The PDK used here is ASAP7 with modified .lib files: the timing, capacitance and power values were changed, while the .lef, .gds and wire RC files are unchanged. All results below are for the modified .lib, and differ from what the original PDK gives.

`config.mk`:
```
export PLATFORM = asap7
export DESIGN_NAME = sub_bytes_seq
export DESIGN_NICKNAME = d
export VERILOG_FILES = /design/src/rtl/sub_bytes_seq.sv
export SDC_FILE = /design/constraint.sdc
export NUM_CORES = 1
export LEC_CHECK = 0
export ABC_AREA = 1
export BC_NLDM_LIB_FILES = /design/modified/asap7sc7p5t_AO_RVT_FF_nldm_211120.lib /design/modified/asap7sc7p5t_INVBUF_RVT_FF_nldm_220122.lib /design/modified/asap7sc7p5t_OA_RVT_FF_nldm_211120.lib /design/modified/asap7sc7p5t_SIMPLE_RVT_FF_nldm_211120.lib /design/modified/asap7sc7p5t_SEQ_RVT_FF_nldm_220123.lib
export BUFFER_PORTS_ARGS = -buffer_cell BUFx2_ASAP7_75t_R
export CORE_MARGIN = 1
export CORE_UTILIZATION = 53
export CORNER = BC
export DETAILED_ROUTE_END_ITERATION = 7
export PLACE_DENSITY = 0.81
export SETUP_SLACK_MARGIN = 40.0
export SYNTH_ARGS = -nofsm -noshare
export SYNTH_HDL_FRONTEND = slang
export SYNTH_SLANG_ARGS = --single-unit
export TNS_END_PERCENT = 30
```
`constraint.sdc`:
```
# times in ps, capacitances in fF
create_clock -name clk -period 596 [get_ports clk]
set_input_delay 29.8 -clock clk [delete_from_list [all_inputs] [get_ports clk]]
set_output_delay 29.8 -clock clk [all_outputs]
set_load 2 [all_outputs]
```
`src/rtl/sub_bytes_seq.sv`:
```
// Sequential AES SubBytes: streams 16 state bytes through an external registered sbox
// and reassembles the substituted state behind a valid/ready handshake.
module sub_bytes_seq #(
  parameter int unsigned SBOX_LATENCY = 1
) (
  input  logic         clk,
  input  logic         rst,
  input  logic         in_valid,
  output logic         in_ready,
  input  logic [127:0] state_in,
  output logic [7:0]   sbox_addr,
  input  logic [7:0]   sbox_data,
  output logic         out_valid,
  input  logic         out_ready,
  output logic [127:0] state_out
);

  typedef enum logic [1:0] {S_IDLE, S_ISSUE, S_DRAIN, S_DONE} state_e;

  state_e                        state_q, state_d;
  logic [127:0]                  src_q, src_d;
  logic [127:0]                  res_q, res_d;
  logic [127:0]                  out_q, out_d;
  logic [3:0]                    issue_idx_q, issue_idx_d;
  logic                          iss_vld_q, iss_vld_d;
  logic [3:0]                    iss_tag_q, iss_tag_d;
  logic [SBOX_LATENCY-1:0]       pvld_q, pvld_d;
  logic [SBOX_LATENCY-1:0][3:0]  ptag_q, ptag_d;
  logic [7:0]                    addr_q, addr_d;
  logic                          out_valid_q, out_valid_d;

  logic                          head_vld;
  logic [3:0]                    head_tag;
  logic [7:0]                    issue_byte;

  always_comb begin
    head_vld   = pvld_q[SBOX_LATENCY-1];
    head_tag   = ptag_q[SBOX_LATENCY-1];
    issue_byte = '0;
    for (int unsigned k = 0; k < 16; k++) begin
      if (issue_idx_q == 4'(k)) issue_byte = src_q[127-8*k -: 8];
    end

    state_d     = state_q;
    src_d       = src_q;
    res_d       = res_q;
    out_d       = out_q;
    issue_idx_d = issue_idx_q;
    iss_vld_d   = 1'b0;
    iss_tag_d   = iss_tag_q;
    addr_d      = addr_q;
    out_valid_d = out_valid_q;

    // Tag pipe tracks which byte the sbox is returning; entry 0 loads when the sbox samples.
    pvld_d    = pvld_q;
    ptag_d    = ptag_q;
    pvld_d[0] = iss_vld_q;
    ptag_d[0] = iss_tag_q;
    for (int unsigned i = 1; i < SBOX_LATENCY; i++) begin
      pvld_d[i] = pvld_q[i-1];
      ptag_d[i] = ptag_q[i-1];
    end

    if (head_vld) begin
      for (int unsigned k = 0; k < 16; k++) begin
        if (head_tag == 4'(k)) res_d[127-8*k -: 8] = sbox_data;
      end
    end

    case (state_q)
      S_IDLE: begin
        if (in_valid) begin
          // Byte 0 is issued on the accept edge itself; issue_idx names the next byte.
          src_d       = state_in;
          addr_d      = state_in[127:120];
          iss_vld_d   = 1'b1;
          iss_tag_d   = 4'd0;
          issue_idx_d = 4'd1;
          state_d     = S_ISSUE;
        end
      end
      S_ISSUE: begin
        addr_d    = issue_byte;
        iss_vld_d = 1'b1;
        iss_tag_d = issue_idx_q;
        if (issue_idx_q == 4'd15) state_d = S_DRAIN;
        else                      issue_idx_d = issue_idx_q + 4'd1;
      end
      S_DRAIN: begin
        if (head_vld && head_tag == 4'd15) begin
          out_d       = res_d;
          out_valid_d = 1'b1;
          state_d     = S_DONE;
        end
      end
      S_DONE: begin
        if (out_ready) begin
          out_valid_d = 1'b0;
          state_d     = S_IDLE;
        end
      end
      default: begin
        out_valid_d = 1'b0;
        state_d     = S_IDLE;
      end
    endcase
  end

  always_ff @(posedge clk or posedge rst) begin
    if (rst) begin
      state_q     <= S_IDLE;
      src_q       <= '0;
      res_q       <= '0;
      out_q       <= '0;
      issue_idx_q <= '0;
      iss_vld_q   <= 1'b0;
      iss_tag_q   <= '0;
      pvld_q      <= '0;
      ptag_q      <= '0;
      addr_q      <= '0;
      out_valid_q <= 1'b0;
    end else begin
      state_q     <= state_d;
      src_q       <= src_d;
      res_q       <= res_d;
      out_q       <= out_d;
      issue_idx_q <= issue_idx_d;
      iss_vld_q   <= iss_vld_d;
      iss_tag_q   <= iss_tag_d;
      pvld_q      <= pvld_d;
      ptag_q      <= ptag_d;
      addr_q      <= addr_d;
      out_valid_q <= out_valid_d;
    end
  end

  assign in_ready  = (state_q == S_IDLE);
  assign sbox_addr = addr_q;
  assign out_valid = out_valid_q;
  assign state_out = out_q;

endmodule

```
`asap7_excerpts/config.mk`:
```
# From asap7/config.mk (excerpt)
# The design's config.mk overrides what is set with ?=.
export DONT_USE_CELLS          = *x1p*_ASAP7* *xp*_ASAP7*
export DONT_USE_CELLS          += SDF* ICG*
export IO_PLACER_H             ?= M4
export IO_PLACER_V             ?= M5
export PLACE_DENSITY ?= 0.60
export MIN_ROUTING_LAYER       ?= M2
export MIN_CLK_ROUTING_LAYER   ?= M4
export MAX_ROUTING_LAYER       ?= M7
```
`asap7_excerpts/tech.lef`:
```
# From asap7/lef/asap7_tech_1x_201209.lef (excerpt)
LAYER M2
  TYPE ROUTING ;
  DIRECTION HORIZONTAL ;
  WIDTH 0.018 ;
  PITCH 0.045 0.036 ;
END M2
LAYER M3
  TYPE ROUTING ;
  DIRECTION VERTICAL ;
  PITCH 0.036 ;
  WIDTH 0.018 ;
END M3
LAYER M4
  TYPE ROUTING ;
  DIRECTION HORIZONTAL ;
  PITCH 0.048 ;
  WIDTH 0.024 ;
END M4
LAYER M5
  TYPE ROUTING ;
  DIRECTION VERTICAL ;
  PITCH 0.048 ;
  WIDTH 0.024 ;
END M5
LAYER M6
  TYPE ROUTING ;
  DIRECTION HORIZONTAL ;
  PITCH 0.064 ;
  WIDTH 0.032 ;
END M6
LAYER M7
  TYPE ROUTING ;
  DIRECTION VERTICAL ;
  PITCH 0.064 ;
  WIDTH 0.032 ;
  TYPE ROUTING ;
  DIRECTION VERTICAL ;
END M7
# From asap7/lef/asap7sc7p5t_28_R_1x_220121a.lef (excerpt)
SITE asap7sc7p5t
  CLASS CORE ;
  SIZE 0.054 BY 0.270 ;
END asap7sc7p5t
```
`asap7_excerpts/setRC.tcl`:
```
# From asap7/setRC.tcl (excerpt)
# kohm/um and fF/um, for estimates until the routed wires are extracted.
set_layer_rc -layer M2 -resistance 4.62311E-02 -capacitance 1.84542E-01
set_layer_rc -layer M3 -resistance 3.63251E-02 -capacitance 1.53955E-01
set_layer_rc -layer M4 -resistance 2.03083E-02 -capacitance 1.89434E-01
set_layer_rc -layer M5 -resistance 1.93005E-02 -capacitance 1.71593E-01
set_layer_rc -layer M6 -resistance 1.18619E-02 -capacitance 1.76146E-01
set_layer_rc -layer M7 -resistance 1.25311E-02 -capacitance 1.47030E-01
set_wire_rc -signal -resistance 3.23151E-02 -capacitance 1.73323E-01
set_wire_rc -clock -resistance 5.13971E-02 -capacitance 1.44549E-01
```
`asap7_excerpts/modified/cells.lib`:
```
/* Modified .lib (not the original ASAP7 values) */
/* Excerpt of the modified library that the flow read. Cells: for some kinds of gate, the type with
   the most instances after synthesis (run 1). It also covers part of the worst setup path after
   layout (run 1). Delay tables are given for some arcs of that path, cut to the rows and columns
   near its slews and loads. Of an arc's conditions, only those that set its delay on the path are
   kept. Further tables are examples, with their first few index points only. Units and nominal
   conditions, the same in each file, are given once. Other cells, attributes and tables are
   omitted. */
/* /design/modified/asap7sc7p5t_AO_RVT_FF_nldm_211120.lib (modified) */
library (asap7sc7p5t_AO_RVT_FF_nldm_211120) {
  delay_model : table_lookup;
  capacitive_load_unit (1,ff);
  leakage_power_unit : "1pW";
  time_unit : "1ps";
  voltage_unit : "1V";
  nom_voltage : 0.77;
  lu_table_template (delay_template_7x7_x1) {
    variable_1 : input_net_transition;
    variable_2 : total_output_net_capacitance;
  }
  power_lut_template (power_template_7x7_x1) {
    variable_1 : input_transition_time;
    variable_2 : total_output_net_capacitance;
  }
  cell (AO21x1_ASAP7_75t_R) {
    area : 0.08748;
    leakage_power () {
      value : 93.4972;
    }
    pin (Y) {
      direction : output;
      function : "(A1 * A2) + (B)";
      internal_power () {
        related_pin : "B";
        when : "(!A1 * !A2)";
        rise_power (power_template_7x7_x1) {
          index_1 ("5, 10");
          index_2 ("0.72, 1.44, 2.88");
          values ( \
            "0.138265, 0.14477, 0.150411", \
            "0.131626, 0.136978, 0.142817" \
          );
        }
      }
    }
    pin (A1) {
      direction : input;
      capacitance : 0.564207;
      rise_capacitance : 0.564207;
      fall_capacitance : 0.556553;
    }
    pin (A2) {
      direction : input;
      capacitance : 0.577097;
      rise_capacitance : 0.577097;
      fall_capacitance : 0.576941;
    }
    pin (B) {
      direction : input;
      capacitance : 0.577361;
      rise_capacitance : 0.570404;
      fall_capacitance : 0.577361;
    }
  }
  cell (AO21x2_ASAP7_75t_R) {
    area : 0.10206;
    pin (Y) {
      direction : output;
      function : "(A1 * A2) + (B)";
      timing () {
        related_pin : "B";
        timing_sense : positive_unate;
        timing_type : combinational;
        when : "(!A1 * !A2)";
        cell_rise (delay_template_7x7_x1) {
          index_1 ("5, 10, 20, 40");
          index_2 ("1.44, 2.88");
          values ( \
            "7.90406, 9.3792", \
            "8.92748, 10.3956", \
            "10.7215, 12.1819", \
            "13.0824, 14.5675" \
          );
        }
      }
    }
    pin (A1) {
      direction : input;
      capacitance : 0.563868;
      rise_capacitance : 0.563868;
      fall_capacitance : 0.557745;
    }
    pin (A2) {
      direction : input;
      capacitance : 0.578358;
      rise_capacitance : 0.578289;
      fall_capacitance : 0.578358;
    }
    pin (B) {
      direction : input;
      capacitance : 0.578588;
      rise_capacitance : 0.572041;
      fall_capacitance : 0.578588;
    }
  }
}
/* /design/modified/asap7sc7p5t_INVBUF_RVT_FF_nldm_220122.lib (modified) */
library (asap7sc7p5t_INVBUF_RVT_FF_nldm_211120) {
  lu_table_template (delay_template_7x7_x1) {
    variable_1 : input_net_transition;
    variable_2 : total_output_net_capacitance;
  }
  cell (BUFx2_ASAP7_75t_R) {
    area : 0.0729;
    leakage_power () {
      value : 96.5462;
    }
    pin (Y) {
      direction : output;
      function : "A";
    }
    pin (A) {
      direction : input;
      capacitance : 0.54819;
      rise_capacitance : 0.54819;
      fall_capacitance : 0.547871;
    }
  }
  cell (BUFx6f_ASAP7_75t_R) {
    area : 0.1458;
    pin (Y) {
      direction : output;
      function : "A";
      timing () {
        related_pin : "A";
        timing_sense : positive_unate;
        timing_type : combinational;
        cell_fall (delay_template_7x7_x1) {
          index_1 ("160, 320");
          index_2 ("46.08, 92.16");
          values ( \
            "52.503, 69.5731", \
            "65.5827, 82.7194" \
          );
        }
      }
    }
    pin (A) {
      direction : input;
      capacitance : 1.2665;
      rise_capacitance : 1.2665;
      fall_capacitance : 1.26314;
    }
  }
  cell (INVx1_ASAP7_75t_R) {
    area : 0.04374;
    leakage_power () {
      value : 30.0069;
    }
    pin (Y) {
      direction : output;
      function : "!A";
      timing () {
        related_pin : "A";
        timing_sense : negative_unate;
        timing_type : combinational;
        cell_rise (delay_template_7x7_x1) {
          index_1 ("5, 10, 20");
          index_2 ("0.72, 1.44");
          values ( \
            "5.0451, 6.96343", \
            "6.48081, 8.59696", \
            "8.51261, 11.3235" \
          );
        }
      }
    }
    pin (A) {
      direction : input;
      capacitance : 0.64953;
      rise_capacitance : 0.649494;
      fall_capacitance : 0.64953;
    }
  }
}
/* /design/modified/asap7sc7p5t_OA_RVT_FF_nldm_211120.lib (modified) */
library (asap7sc7p5t_OA_RVT_FF_nldm_211120) {
  lu_table_template (delay_template_7x7_x1) {
    variable_1 : input_net_transition;
    variable_2 : total_output_net_capacitance;
  }
  cell (OA21x2_ASAP7_75t_R) {
    area : 0.10206;
    leakage_power () {
      value : 144.439;
    }
    pin (Y) {
      direction : output;
      function : "(A1 * B) + (A2 * B)";
      timing () {
        related_pin : "A1";
        timing_sense : positive_unate;
        timing_type : combinational;
        cell_rise (delay_template_7x7_x1) {
          index_1 ("5, 10");
          index_2 ("1.44, 2.88, 5.76");
          values ( \
            "10.7305, 12.4666, 15.4406", \
            "11.7331, 13.4697, 16.4413" \
          );
        }
      }
    }
    pin (A1) {
      direction : input;
      capacitance : 0.612173;
      rise_capacitance : 0.604019;
      fall_capacitance : 0.612173;
    }
    pin (A2) {
      direction : input;
      capacitance : 0.642005;
      rise_capacitance : 0.642005;
      fall_capacitance : 0.641937;
    }
    pin (B) {
      direction : input;
      capacitance : 0.629958;
      rise_capacitance : 0.629958;
      fall_capacitance : 0.622959;
    }
  }
}
/* /design/modified/asap7sc7p5t_SIMPLE_RVT_FF_nldm_211120.lib (modified) */
library (asap7sc7p5t_SIMPLE_RVT_FF_nldm_250407) {
  lu_table_template (delay_template_7x7) {
    variable_1 : input_net_transition;
    variable_2 : total_output_net_capacitance;
  }
  power_lut_template (power_template_7x7) {
    variable_1 : input_transition_time;
    variable_2 : total_output_net_capacitance;
  }
  cell (AND2x6_ASAP7_75t_R) {
    area : 0.17496;
    pin (Y) {
      direction : output;
      function : "(A * B)";
      timing () {
        related_pin : "A";
        timing_sense : positive_unate;
        timing_type : combinational;
        cell_fall (delay_template_7x7) {
          index_1 ("20, 40");
          index_2 ("92.16, 184.32");
          values ( \
            "74.6011, 120.307", \
            "82.2275, 127.94" \
          );
        }
      }
    }
    pin (A) {
      direction : input;
      capacitance : 1.30851;
      rise_capacitance : 1.30851;
      fall_capacitance : 1.28224;
    }
    pin (B) {
      direction : input;
      capacitance : 1.26079;
      rise_capacitance : 1.25927;
      fall_capacitance : 1.26079;
    }
  }
  cell (AND3x1_ASAP7_75t_R) {
    area : 0.08748;
    cell_leakage_power : 77.3788;
    leakage_power () {
      value : 77.3788;
    }
    pin (Y) {
      direction : output;
      function : "(A * B * C)";
    }
    pin (A) {
      direction : input;
      capacitance : 0.757854;
      rise_capacitance : 0.75681;
      fall_capacitance : 0.757854;
    }
    pin (B) {
      direction : input;
      capacitance : 0.710439;
      rise_capacitance : 0.710439;
      fall_capacitance : 0.69748;
    }
    pin (C) {
      direction : input;
      capacitance : 0.748684;
      rise_capacitance : 0.748684;
      fall_capacitance : 0.734834;
    }
  }
  cell (NAND2x1_ASAP7_75t_R) {
    area : 0.08748;
    cell_leakage_power : 43.0835;
    leakage_power () {
      value : 43.0835;
    }
    pin (Y) {
      direction : output;
      function : "(!A) + (!B)";
    }
    pin (A) {
      direction : input;
      capacitance : 1.06819;
      rise_capacitance : 1.06819;
      fall_capacitance : 1.03486;
    }
    pin (B) {
      direction : input;
      capacitance : 1.06974;
      rise_capacitance : 1.06815;
      fall_capacitance : 1.06974;
    }
  }
  cell (NAND2x2_ASAP7_75t_R) {
    area : 0.1458;
    pin (Y) {
      direction : output;
      function : "(!A) + (!B)";
      timing () {
        related_pin : "B";
        timing_sense : negative_unate;
        timing_type : combinational;
        cell_rise (delay_template_7x7) {
          index_1 ("10, 20");
          index_2 ("1.44, 2.88, 5.76, 11.52");
          values ( \
            "6.02146, 7.63184, 10.6791, 16.5967", \
            "7.72943, 9.85325, 13.2377, 19.1748" \
          );
        }
      }
    }
    pin (A) {
      direction : input;
      capacitance : 2.0781;
      rise_capacitance : 2.0781;
      fall_capacitance : 2.01583;
    }
    pin (B) {
      direction : input;
      capacitance : 2.19954;
      rise_capacitance : 2.19577;
      fall_capacitance : 2.19954;
    }
  }
  cell (NOR2x1_ASAP7_75t_R) {
    area : 0.08748;
    cell_leakage_power : 36.6983;
    leakage_power () {
      value : 36.6983;
    }
    pin (Y) {
      direction : output;
      function : "(!A * !B)";
      timing () {
        related_pin : "B";
        timing_sense : negative_unate;
        timing_type : combinational;
        cell_rise (delay_template_7x7) {
          index_1 ("40, 80, 160");
          index_2 ("0.72, 1.44");
          values ( \
            "8.96017, 11.7825", \
            "11.3817, 15.0769", \
            "14.6501, 19.4482" \
          );
        }
      }
      internal_power () {
        related_pin : "B";
        rise_power (power_template_7x7) {
          index_1 ("5, 10");
          index_2 ("0.72, 1.44, 2.88");
          values ( \
            "0.413772, 0.423334, 0.431025", \
            "0.40314, 0.41107, 0.421521" \
          );
        }
      }
    }
    pin (A) {
      direction : input;
      capacitance : 1.24196;
      rise_capacitance : 1.20013;
      fall_capacitance : 1.24196;
    }
    pin (B) {
      direction : input;
      capacitance : 1.25878;
      rise_capacitance : 1.25878;
      fall_capacitance : 1.25654;
    }
  }
  cell (OR2x2_ASAP7_75t_R) {
    area : 0.08748;
    cell_leakage_power : 79.0313;
    leakage_power () {
      value : 79.0313;
    }
    pin (Y) {
      direction : output;
      function : "(A) + (B)";
      timing () {
        related_pin : "A";
        timing_sense : positive_unate;
        timing_type : combinational;
        cell_rise (delay_template_7x7) {
          index_1 ("5, 10, 20");
          index_2 ("1.44, 2.88, 5.76");
          values ( \
            "17.2833, 20.1332, 25.1572", \
            "19.1717, 22.0143, 27.0476", \
            "22.7309, 25.5734, 30.5934" \
          );
        }
      }
    }
    pin (A) {
      direction : input;
      capacitance : 0.597084;
      rise_capacitance : 0.583971;
      fall_capacitance : 0.597084;
    }
    pin (B) {
      direction : input;
      capacitance : 0.594924;
      rise_capacitance : 0.594924;
      fall_capacitance : 0.59433;
    }
  }
  cell (TIEHIx1_ASAP7_75t_R) {
    area : 0.04374;
    cell_leakage_power : 0.614041;
    leakage_power () {
      value : 0.614041;
    }
    pin (H) {
      direction : output;
      function : "1";
    }
  }
  cell (XOR2x2_ASAP7_75t_R) {
    area : 0.16038;
    cell_leakage_power : 91.4776;
    leakage_power () {
      value : 91.4776;
    }
    pin (Y) {
      direction : output;
      function : "(A * !B) + (!A * B)";
      timing () {
        related_pin : "A";
        timing_sense : non_unate;
        timing_type : combinational;
        cell_rise (delay_template_7x7) {
          index_1 ("5, 10");
          index_2 ("1.44, 2.88, 5.76");
          values ( \
            "23.4709, 26.0977, 30.5693", \
            "24.9618, 27.5928, 32.0635" \
          );
        }
      }
    }
    pin (A) {
      direction : input;
      capacitance : 1.06553;
      rise_capacitance : 0.983029;
      fall_capacitance : 1.06553;
    }
    pin (B) {
      direction : input;
      capacitance : 1.15746;
      rise_capacitance : 1.15746;
      fall_capacitance : 1.15046;
    }
  }
}
/* /design/modified/asap7sc7p5t_SEQ_RVT_FF_nldm_220123.lib (modified) */
library (asap7sc7p5t_SEQ_RVT_FF_nldm_220123) {
  lu_table_template (delay_template_7x7) {
    variable_1 : input_net_transition;
    variable_2 : total_output_net_capacitance;
  }
  power_lut_template (passive_power_template_7x1) {
    variable_1 : input_transition_time;
  }
  cell (DFFASRHQNx1_ASAP7_75t_R) {
    area : 0.37908;
    leakage_power () {
      value : 221.178;
    }
    pin (QN) {
      direction : output;
      function : "IQN";
      timing () {
        related_pin : "CLK";
        timing_sense : non_unate;
        timing_type : rising_edge;
        cell_rise (delay_template_7x7) {
          index_1 ("10, 20, 40");
          index_2 ("5.76, 11.52");
          values ( \
            "39.6815, 51.0665", \
            "41.5519, 52.9326", \
            "44.2619, 55.638" \
          );
        }
      }
    }
    pin (CLK) {
      direction : input;
      capacitance : 0.412585;
      rise_capacitance : 0.412585;
      fall_capacitance : 0.412426;
      internal_power () {
        when : "(!D * !RESETN * !SETN * !QN)";
        rise_power (passive_power_template_7x1) {
          index_1 ("5, 10");
          values ( \
            "0.304395, 0.299991" \
          );
        }
      }
    }
    pin (D) {
      direction : input;
      capacitance : 0.511212;
      rise_capacitance : 0.511212;
      fall_capacitance : 0.508819;
    }
    pin (RESETN) {
      direction : input;
      capacitance : 0.658385;
      rise_capacitance : 0.658385;
      fall_capacitance : 0.656248;
    }
    pin (SETN) {
      direction : input;
      capacitance : 0.954857;
      rise_capacitance : 0.95293;
      fall_capacitance : 0.954857;
    }
    ff (IQN,IQNN) {
      clear : "!SETN";
      clocked_on : "CLK";
      next_state : "!D";
      preset : "!RESETN";
    }
  }
}
```
# results with the modified .lib
# Word-level counts from Yosys, hierarchy flattened

Cells that the tools add are included.

Multiplexer cells: 50
Equal/unequal tests: 38
$add $sub $neg: 1
Reductions and logical operators: 12

Operators by type and width:

| operator            | number |
|---|---|
| $mux 8              | 33 |
| $mux 128            | 1 |
| $eq 4x4->1 const B  | 16 |
| $eq 4x3->1 const B  | 8 |
| $eq 4x2->1 const B  | 4 |
| $pmux 4 s2          | 2 |
| $pmux 8 s2          | 1 |
| $mux 4              | 3 |
| $ne 2x2->1 const B  | 5 |
| $eq 4x1->1 const B  | 2 |
| $logic_not 4->1     | 2 |
| $mux 2              | 4 |
| $pmux 2 s4          | 1 |
| $reduce_and 2->1    | 3 |
| $reduce_and 3->1    | 2 |
| $add 4x1->4 const B | 1 |
| $eq 2x2->1 const B  | 2 |
| $pmux 1 s2          | 2 |
| $reduce_and 4->1    | 1 |
| $reduce_bool 2->1   | 2 |
| $mux 1              | 3 |
| $eq 2x1->1 const B  | 1 |
| $logic_not 2->1     | 1 |
| $logic_and 1x1->1   | 1 |

Flip-flop bits (word level): 409
Output and inout port bits: 138
Word-level logic and storage cells: 112
Input port bits: 140

# Depth between registers and ports, before layout

Gate-level depths: netlist (run 1).

Word-level depth: 18
Depth in mapped cells: 11

# Worst setup path before layout (run 1)

Ideal clock, no wire load.

Path kind: reg-to-reg
Start point: register ptag_q, in the netlist head_tag[3]
End point: register out_q[32] (netlist: state_out[32])
Stages on the path, launching flop included: 10
Clock period less this slack: 161.6 ps
Data required time: 586.0 ps
Library setup time: 10.0 ps
Arrival: 151.6 ps
Buffers on the path: 3
Slack: 434.4 ps
Path through: DFFASRHQNx1 -> INVx2 -> NAND2x1 -> BUFx3 -> OR2x2 -> BUFx3 -> BUFx4f -> NAND2x1 -> OA21x2 -> AO21x2

Word-level cells in the longest chain between the ends: 3
Elaborated cells between the ends (all ways): 6
Those cells by class: eq/ne: 2; mux: 2; reduce/logical: 2

Ends and longest elaborated chain:

| what                   | RTL line | RTL |
|---|---|---|
| start, declared        | 28       | `logic [SBOX_LATENCY-1:0][3:0] ptag_q, ptag_d;` |
| start signal, assigned | 131      | `ptag_q <= ptag_d;` |
| $eq 4x4->1             | 66       | `if (head_tag == 4'(k)) res_d[127-8*k -: 8] = sbox_data;` |
| $mux 8                 | 66       |  |
| $mux 128               | 64       | `if (head_vld) begin` |
| via res_d[32]          | 22       | `logic [127:0] res_q, res_d;` |
| end signal, assigned   | 126      | `out_q <= out_d;` |
| end, declared          | 23       | `logic [127:0] out_q, out_d;` |

The timed path passes the listed nets, and every way through them passes these cells.
A chain may end at the register's enable or synchronous reset.

# Final worst setup path (run 1)

Start point: register pvld_q (netlist: head_vld)
End point: register out_q[85] (netlist: state_out[85])

Word-level cells in the longest chain between the ends: 2
Elaborated cells between the ends (all ways): 3
Those cells by class: mux: 1; reduce/logical: 2

Ends and longest elaborated chain:

| what                              | RTL line | RTL |
|---|---|---|
| start, declared                   | 27       | `logic [SBOX_LATENCY-1:0] pvld_q, pvld_d;` |
| start signal, assigned            | 130      | `pvld_q <= pvld_d;` |
| $logic_and 1x1->1                 | 90       | `if (head_vld && head_tag == 4'd15) begin` |
| $reduce_and 2->1 (no source line) | --       |  |

Several ways; a longest one is shown, not always the timed one.

# Cells and area after synthesis (run 1), for the excerpt's cell types

Instances and area:

| cell                          | number | total area (sq um) |
|---|---|---|
| DFFASRHQNx1                   | 407    | 154.286 |
| INVx1                         | 345    | 15.090 |
| NOR2x1                        | 304    | 26.594 |
| AO21x1                        | 224    | 19.596 |
| AO21x2                        | 102    | 10.410 |
| NAND2x1                       | 101    | 8.835 |
| OA21x2                        | 84     | 8.573 |
| BUFx2                         | 56     | 4.082 |
| OR2x2                         | 13     | 1.137 |
| BUFx6f                        | 10     | 1.458 |
| AND3x1                        | 8      | 0.700 |
| NAND2x2                       | 3      | 0.437 |
| XOR2x2                        | 1      | 0.160 |
| TIEHIx1                       | 1      | 0.044 |
| types not in the excerpt (17) | 218    | 27.250 |
| all cells                     | 1877   | 278.653 |

# Slew, load and delay along the final worst setup path (run 1)

Loads are pin plus wire capacitance. Wire resistance can move a delay away from a plain table lookup.

Path kind: reg-to-reg
Launch clock arrival: 62.9 ps

Arc by arc:

| cell        | pins    | transitions | wire delay to the input (ps) | input transition (ps) | load (fF) | arc delay (ps) |
|---|---|---|---|---|---|---|
| DFFASRHQNx1 | CLK->QN | rise->rise  | 0.0                          | 10.8                  | 7.01      | 42.0 |
| NOR2x2      | A->Y    | rise->fall  | 0.7                          | 36.2                  | 3.56      | 13.3 |
| NAND2x2     | B->Y    | fall->rise  | 0.3                          | 15.2                  | 5.12      | 11.1 |
| NOR2x2      | B->Y    | rise->fall  | 0.4                          | 16.8                  | 14.24     | 18.7 |
| AND2x6      | A->Y    | fall->fall  | 0.7                          | 33.5                  | 134.83    | 47.9 |
| BUFx6f      | A->Y    | fall->fall  | 106.9                        | 353.9                 | 63.38     | 67.5 |
| NOR2x1      | B->Y    | fall->rise  | 16.6                         | 81.8                  | 0.64      | 11.0 |
| AO21x2      | B->Y    | rise->rise  | 0.0                          | 14.9                  | 0.59      | 8.9 |

Arrival: 409.1 ps
Data required time: 650.5 ps
Slack: 241.5 ps

# results with the modified .lib
==> results of run 1 <==
## per-stage QoR
step	power [mW]	setup WS (ps)	utilization
floorplan	2.545	245.3	-
global placement	2.664	317.8	0.5992
detailed placement	2.687	309.1	0.5992
CTS	3.546	309.1	0.6683
global route	3.702	286.2	0.6684
finish	3.598	241.5	0.6684
## tightest hold or removal path, stage by stage
cell     delay, ps
BUFx2           11
INVx1           11
AOI22x1          7
OA21x2          10
OAI21x1          5
## logic make-up after synthesis
group,after synthesis,synth area share
buffers and inverters,476,0.09968
and+or+nand+nor,456,0.1494
AOI/OAI and AO/OA,536,0.1965
DFF,407,0.5537
other,1,0.0001570
xor gates and xnor gates,1,0.0005756
## area by class of cell
| type | instances | area [um^2] | share of cell area |
|---|---|---|---|
| Clock inverter | 10 | 0.8311 | 0.002394 |
| Sequential cell | 407 | 154.3 | 0.4445 |
| Clock buffer | 27 | 7.407 | 0.02134 |
| Tie cell | 407 | 17.80 | 0.05129 |
| Tap cell | 168 | 4.899 | 0.01411 |
| Inverter | 367 | 16.45 | 0.04738 |
| Timing Repair Buffer | 664 | 48.80 | 0.1406 |
| Multi-Input combinational cell | 993 | 96.64 | 0.2784 |
## cells in the final DEF, fill, tap and decap left out, drive strengths merged
cell	count
NOR2	306
AND2	1
AOI22	32
AND3	8
NAND3	14
AOI211	5
DFFASRHQN	407
AO22	2
AO21	326
INV	377
NOR3	4
TIEHI	407
AO32	5
BUF	691
OA21	84
OR4	5
OR3	1
NAND2	104
XOR2	1
AO221	8
OR2	13
AOI21	29
OAI21	45
## state kept, by name, indices dropped and copies added, names as in the netlist
name	count
head_tag	4
head_vld	1
iss_tag_q	4
iss_vld_q	1
issue_idx_q	4
out_valid	1
res_q	126
sbox_addr	8
src_q	128
state_out	128
state_q	2
## per-layer routing
layer  part of all wire  GRT usage  up-vias  wire [um]
M7                    0          0        -          0
M6              0.00015          0        0          1
M5                0.030    0.02199        2        196
M4                 0.13    0.02816      170        866
M3                 0.52     0.2743     1784       3407
M2                 0.31     0.2875    11150       2033
M1                    -          -     7365          -
## worst paths after layout
| check | slack, ps | startpoint | to | cells past startpoint |
|---|---|---|---|---|
| max | 241 | head_vld | state_out[85] | 7 |
| min | 4 | in_valid | state_q[1] | 5 |
| max reg2reg | 241 | head_vld | state_out[85] | 7 |
| min reg2reg | 18 | iss_tag_q[3] | head_tag[3] | 1 |
| max in group asynchronous | 437 | rst | state_out[70] | 5 |
| min in group asynchronous | 7 | rst | src_q[102] | 4 |
## power groups by stage
stage	registers [mW]	clock network (mW)	logic [mW]
2_1_floorplan	1.37	0	1.17
3_3_place_gp	1.40	0	1.27
3_5_place_dp	1.40	0	1.29
4_1_cts	1.39	0.657	1.50
5_1_grt	1.41	0.685	1.61
6_report	1.40	0.655	1.55
## timing repair
action,CTS,global route
hold endpoints to repair,166,6
hold buffers,379,1
setup buffers,0,0
==> flow_summary.yaml, run 1 <==
outcome:
  run_status: "complete, but fails checks"
  violations: "slew limit"
route:
  viasPerCell: 6.727
  dr.pass1.iters: 6
  wl_per_cell_um: 2.138
  vias: 20470
  detail-route-antenna-nets: 0
  drc: 0
  wl_um: 6505
  first_iter_violations: 701
cells_and_area:
  instances_no_fill: 3043
  drive_above_1_share: 0.3238
  fillCellCount: 2300
  num_antenna_cells: 0
  nets: 3001
  synthToLayoutAreaGrowth_pct: 24.57
  fin_area_um2: 347.1
worst_setup_path:
  crit_type: "flop to flop"
  slowest_delay_ps: 68
  crit_top_cell: "NOR2x2"
  startpoint_type: "flop"
  critPathBufInv: 1
  cp_max_fo: 128
  cp.required_ps: 651
  endpoint_kind: "flop"
  critPathTopFamily: "simple AND/OR/NAND/NOR gates"
  arrival_ps: 409
  crit_chain: "NOR2x2, NAND2x2, NOR2x2, AND2x6, BUFx6f, NOR2x1, AO21x2"
  crit_path_top_delay_cell: "BUFx6f"
pwr:
  p_sw_mw: 1.377
  vdd_drop_max_mv: 4.035
  power.density_nw_per_um2: 10370
  power_frac_seq: 0.388
  clkPwrFrac: 0.182
  p_leak_nw: 170.9
  switching_share: 0.3828
  combPwrFrac: 0.430
  intPower_mw: 2.221
global_route:
  grt_pass1_vias: 18970
  grt_max_degree: 152
  globalRouteTotalUtil: 0.1253
  overflow: 0
  grt_pass1_wl_um: 10130
clock_network:
  cts_resized: 0
  path_clk_slew_ps: 13
  numCtsBuffers: 21
  htreeDepth: 1
  tritoncts: "built"
  clock_path_buffers: 3
  numClockSinks: 407
  cts_root_buf: "BUFx8"
  insertion_delay_ps: 67
min_path:
  hp-class: "input pin to flop"
synthesis:
  yosysTopAreaCell: "DFFASRHQNx1"
  yosysWarningCount: 1
  yosys_most_used_dff: "DFFASRHQNx1"
  synth_top_area_frac: 0.5537
  synthCells: 1877
  synth_area_leaders: "DFFASRHQNx1, NOR2x1, AO21x1"
  synthArstFlopShare: 1.000
  seq_area_frac_synth: 0.5537
  syn_area_um2: 278.7
  synth_common_cells: "DFFASRHQNx1, INVx1, NOR2x1, AO21x1, AO21x2"
  synth_seq_cells: 407
  ys_types: 31
  yosys.cell_count.top_type: "DFFASRHQNx1"
  syn_area_per_cell_um2: 0.1485
placed_design:
  portBuffers: 277
  placed_area_um2: 311.2
  dp.final_hpwl_um: 4085
  dp.cells: 2626
  routabilityCongestion: 0.5596
floorplan:
  die_x_um: 24.93
  placeableCoreArea_um2: 519.3
  die-area_um2: 621.5
  fp.dieH_um: 24.93
  ios: 278
  start_util: 0.5366
  rows: 84
timing:
  finalSetupViolations: 0
  whs_ps: 3.797
  fin_skew_ps: 7.602
  rsz0062_at_grt: "false"
  worst_pin_slew_ps: 398.8
  period_needed_ps: 354.5
  finalHoldViolCount: 0
  fmax_mhz: 2820
  post-route-period-util: 0.5949
  fin_tns_setup_ps: 0
  slew_violations: 86
  slew_headroom: -0.2464
flow_run:
  drv_cap: 0
(Power assumes the default switching activity.)
==> inputs of run 2 (changes only) <==
--- a/config.mk
+++ b/config.mk
@@ -9,10 +9,10 @@
 export BC_NLDM_LIB_FILES = /design/modified/asap7sc7p5t_AO_RVT_FF_nldm_211120.lib /design/modified/asap7sc7p5t_INVBUF_RVT_FF_nldm_220122.lib /design/modified/asap7sc7p5t_OA_RVT_FF_nldm_211120.lib /design/modified/asap7sc7p5t_SIMPLE_RVT_FF_nldm_211120.lib /design/modified/asap7sc7p5t_SEQ_RVT_FF_nldm_220123.lib
 export BUFFER_PORTS_ARGS = -buffer_cell BUFx2_ASAP7_75t_R
 export CORE_MARGIN = 1
-export CORE_UTILIZATION = 53
+export CORE_UTILIZATION = 59
 export CORNER = BC
 export DETAILED_ROUTE_END_ITERATION = 7
-export PLACE_DENSITY = 0.81
+export PLACE_DENSITY = 0.85
 export SETUP_SLACK_MARGIN = 40.0
 export SYNTH_ARGS = -nofsm -noshare
 export SYNTH_HDL_FRONTEND = slang
==> constraint.sdc (replaced) <==
# times in ps, capacitances in fF
create_clock -name clk -period 335 [get_ports clk]
set_input_delay 16.75 -clock clk [delete_from_list [all_inputs] [get_ports clk]]
set_output_delay 16.75 -clock clk [all_outputs]
set_load 2 [all_outputs]
# results with the modified .lib
==> run 2 against run 1 <==
  * The flow now finishes without violations
  * Clock-buffer cell count increased by 1
  * Clock power rose by 73%
  * Cell count is 4.7% higher
  * Clock skew is 0.095 ps higher
  * Highest routed layer is now M7
==> flow_summary.yaml, run 2 (synthesized netlist as in run 1, its figures left out) <==
cells_and_area:
  final_common_cell: "BUFx2"
  drive_above_1_share: 0.3578
  mostFrequentLayoutCells: "BUFx2, DFFASRHQNx1, TIEHIx1, INVx1, NOR2x1"
  nets: 3154
  num_antenna_cells: 0
  synthToLayoutAreaGrowth_pct: 28.51
worst_setup_path:
  cp.required_ps: 385
  arrival_ps: 309
  crit_type: "flop to flop"
  endpoint_kind: "flop"
  cp_max_fo: 66
  startpoint_type: "flop"
  r2r_cells: 7
route:
  viasPerCell: 6.923
  detail-route-antenna-nets: 0
  drc: 0
  dr.pass1.iters: 4
  m3_length_um: 3851
  m4_length_um: 1087
  wl_per_cell_um: 2.340
  wl_m2_um: 2093
  first_iter_violations: 643
  wl_um: 7457
  vias: 22070
pwr:
  intPower_mw: 3.959
  clkPwrFrac: 0.173
  power.density_nw_per_um2: 18210
  power_frac_seq: 0.385
  p_leak_nw: 178.8
  p_sw_mw: 2.562
  combPwrFrac: 0.441
  switching_share: 0.3929
  vdd_drop_max_mv: 9.263
timing:
  slew_violations: 0
  fin_ws_ps: 76.30
  fmax_mhz: 3865
  finalSetupViolations: 0
  worst_pin_slew_ps: 186.4
  fin_skew_ps: 7.697
  fin_tns_setup_ps: 0
  finalHoldViolCount: 0
  period_needed_ps: 258.7
  post-route-period-util: 0.7723
  rsz0062_at_grt: "false"
  slew_headroom: 0.4176
placed_design:
  place_ws_ps: 115.2
  dp.final_hpwl_um: 4093
  routabilityCongestion: 0.5758
  portBuffers: 277
min_path:
  hold_depth: 4
  hp-class: "input pin to flop"
floorplan:
  die_x_um: 23.73
  rows: 80
  fp.dieH_um: 23.73
  die-area_um2: 563.2
  start_util: 0.5958
  ios: 278
  placeableCoreArea_um2: 467.7
global_route:
  grt_max_degree: 110
  grt_pass1_vias: 20410
  grt_pass1_wl_um: 11360
  globalRouteTotalUtil: 0.1579
  overflow: 0
outcome:
  run_status: "finished clean"
clock_network:
  cts_root_buf: "BUFx8"
  numCtsBuffers: 20
  htreeDepth: 1
  numClockSinks: 407
  postCtsSetupRepairBufs: 0
  path_clk_slew_ps: 19
  insertion_delay_ps: 67
  clock_path_buffers: 3
  tritoncts: "built"
flow_run:
  drv_cap: 0
==> run 2: area by class of cell <==
type | instances | area, um^2
Inverter | 367 | 16.45
Clock buffer | 28 | 7.319
Timing Repair Buffer | 818 | 60.45
Tap cell | 160 | 4.666
Clock inverter | 7 | 0.4957
Sequential cell | 407 | 154.3
Fill cell | 1826 | 109.6
Tie cell | 407 | 17.80
Multi-Input combinational cell | 993 | 96.64
==> run 2: layer usage <==
layer	vias to the layer above	track usage	part of all wire
M2	11640	0.3394	0.28
M6	2	0.0002191	0.00013
M4	364	0.04026	0.15
M7	-	0.0009960	0.00067
M1	7670	-	-
M5	2	0.05383	0.056
M3	2388	0.3419	0.52
==> run 2: worst paths after layout <==
path / from / end / slack [ps]
max in group asynchronous: rst / src_q[13] / 210
min in group asynchronous: rst / src_q[102] / 8
max reg2reg: head_vld / state_out[8] / 76
min reg2reg: iss_vld_q / head_vld / 23
max: head_vld / state_out[8] / 76
min: sbox_data[5] / res_q[29] / 1
==> run 2: metrics by stage <==
step | instances | area (um^2) | hold slack, ps | utilization | total power [mW]
2_1_floorplan | 2283 | 296.4 | 18.15 | - | 4.523
3_3_place_gp | 2627 | 312.0 | 22.87 | 0.6671 | 4.742
3_5_place_dp | 2627 | 312.0 | 23.15 | 0.6671 | 4.783
4_1_cts | 3186 | 358.0 | 0.2267 | 0.7655 | 6.302
5_1_grt | 3187 | 358.1 | 0.7751 | 0.7656 | 6.664
6_report | 3187 | 358.1 | 1.460 | 0.7656 | 6.522
==> run 2: critical path, stage by stage (launching register included) <==
cell and delay (ps):
DFFASRHQNx1 42, NOR2x2 13, NAND2x2 11, NOR2x2 19, AND2x6 43, BUFx6f 26, NOR2x1 15, AO21x2 10
==> run 2: power by group through the flow <==
stage	clock network, mW	logic, mW	registers, mW
after floorplan	0	2.09	2.43
after global placement	0	2.25	2.49
after detailed placement	0	2.29	2.49
after CTS	1.12	2.71	2.47
after global routing	1.17	2.97	2.53
final	1.13	2.88	2.51
==> run 2: what timing repair did <==
item / 4_1_cts / 5_1_grt
hold endpoints to repair: 369 / 1
gates resized for setup: 0 / 0
hold buffers: 524 / 1
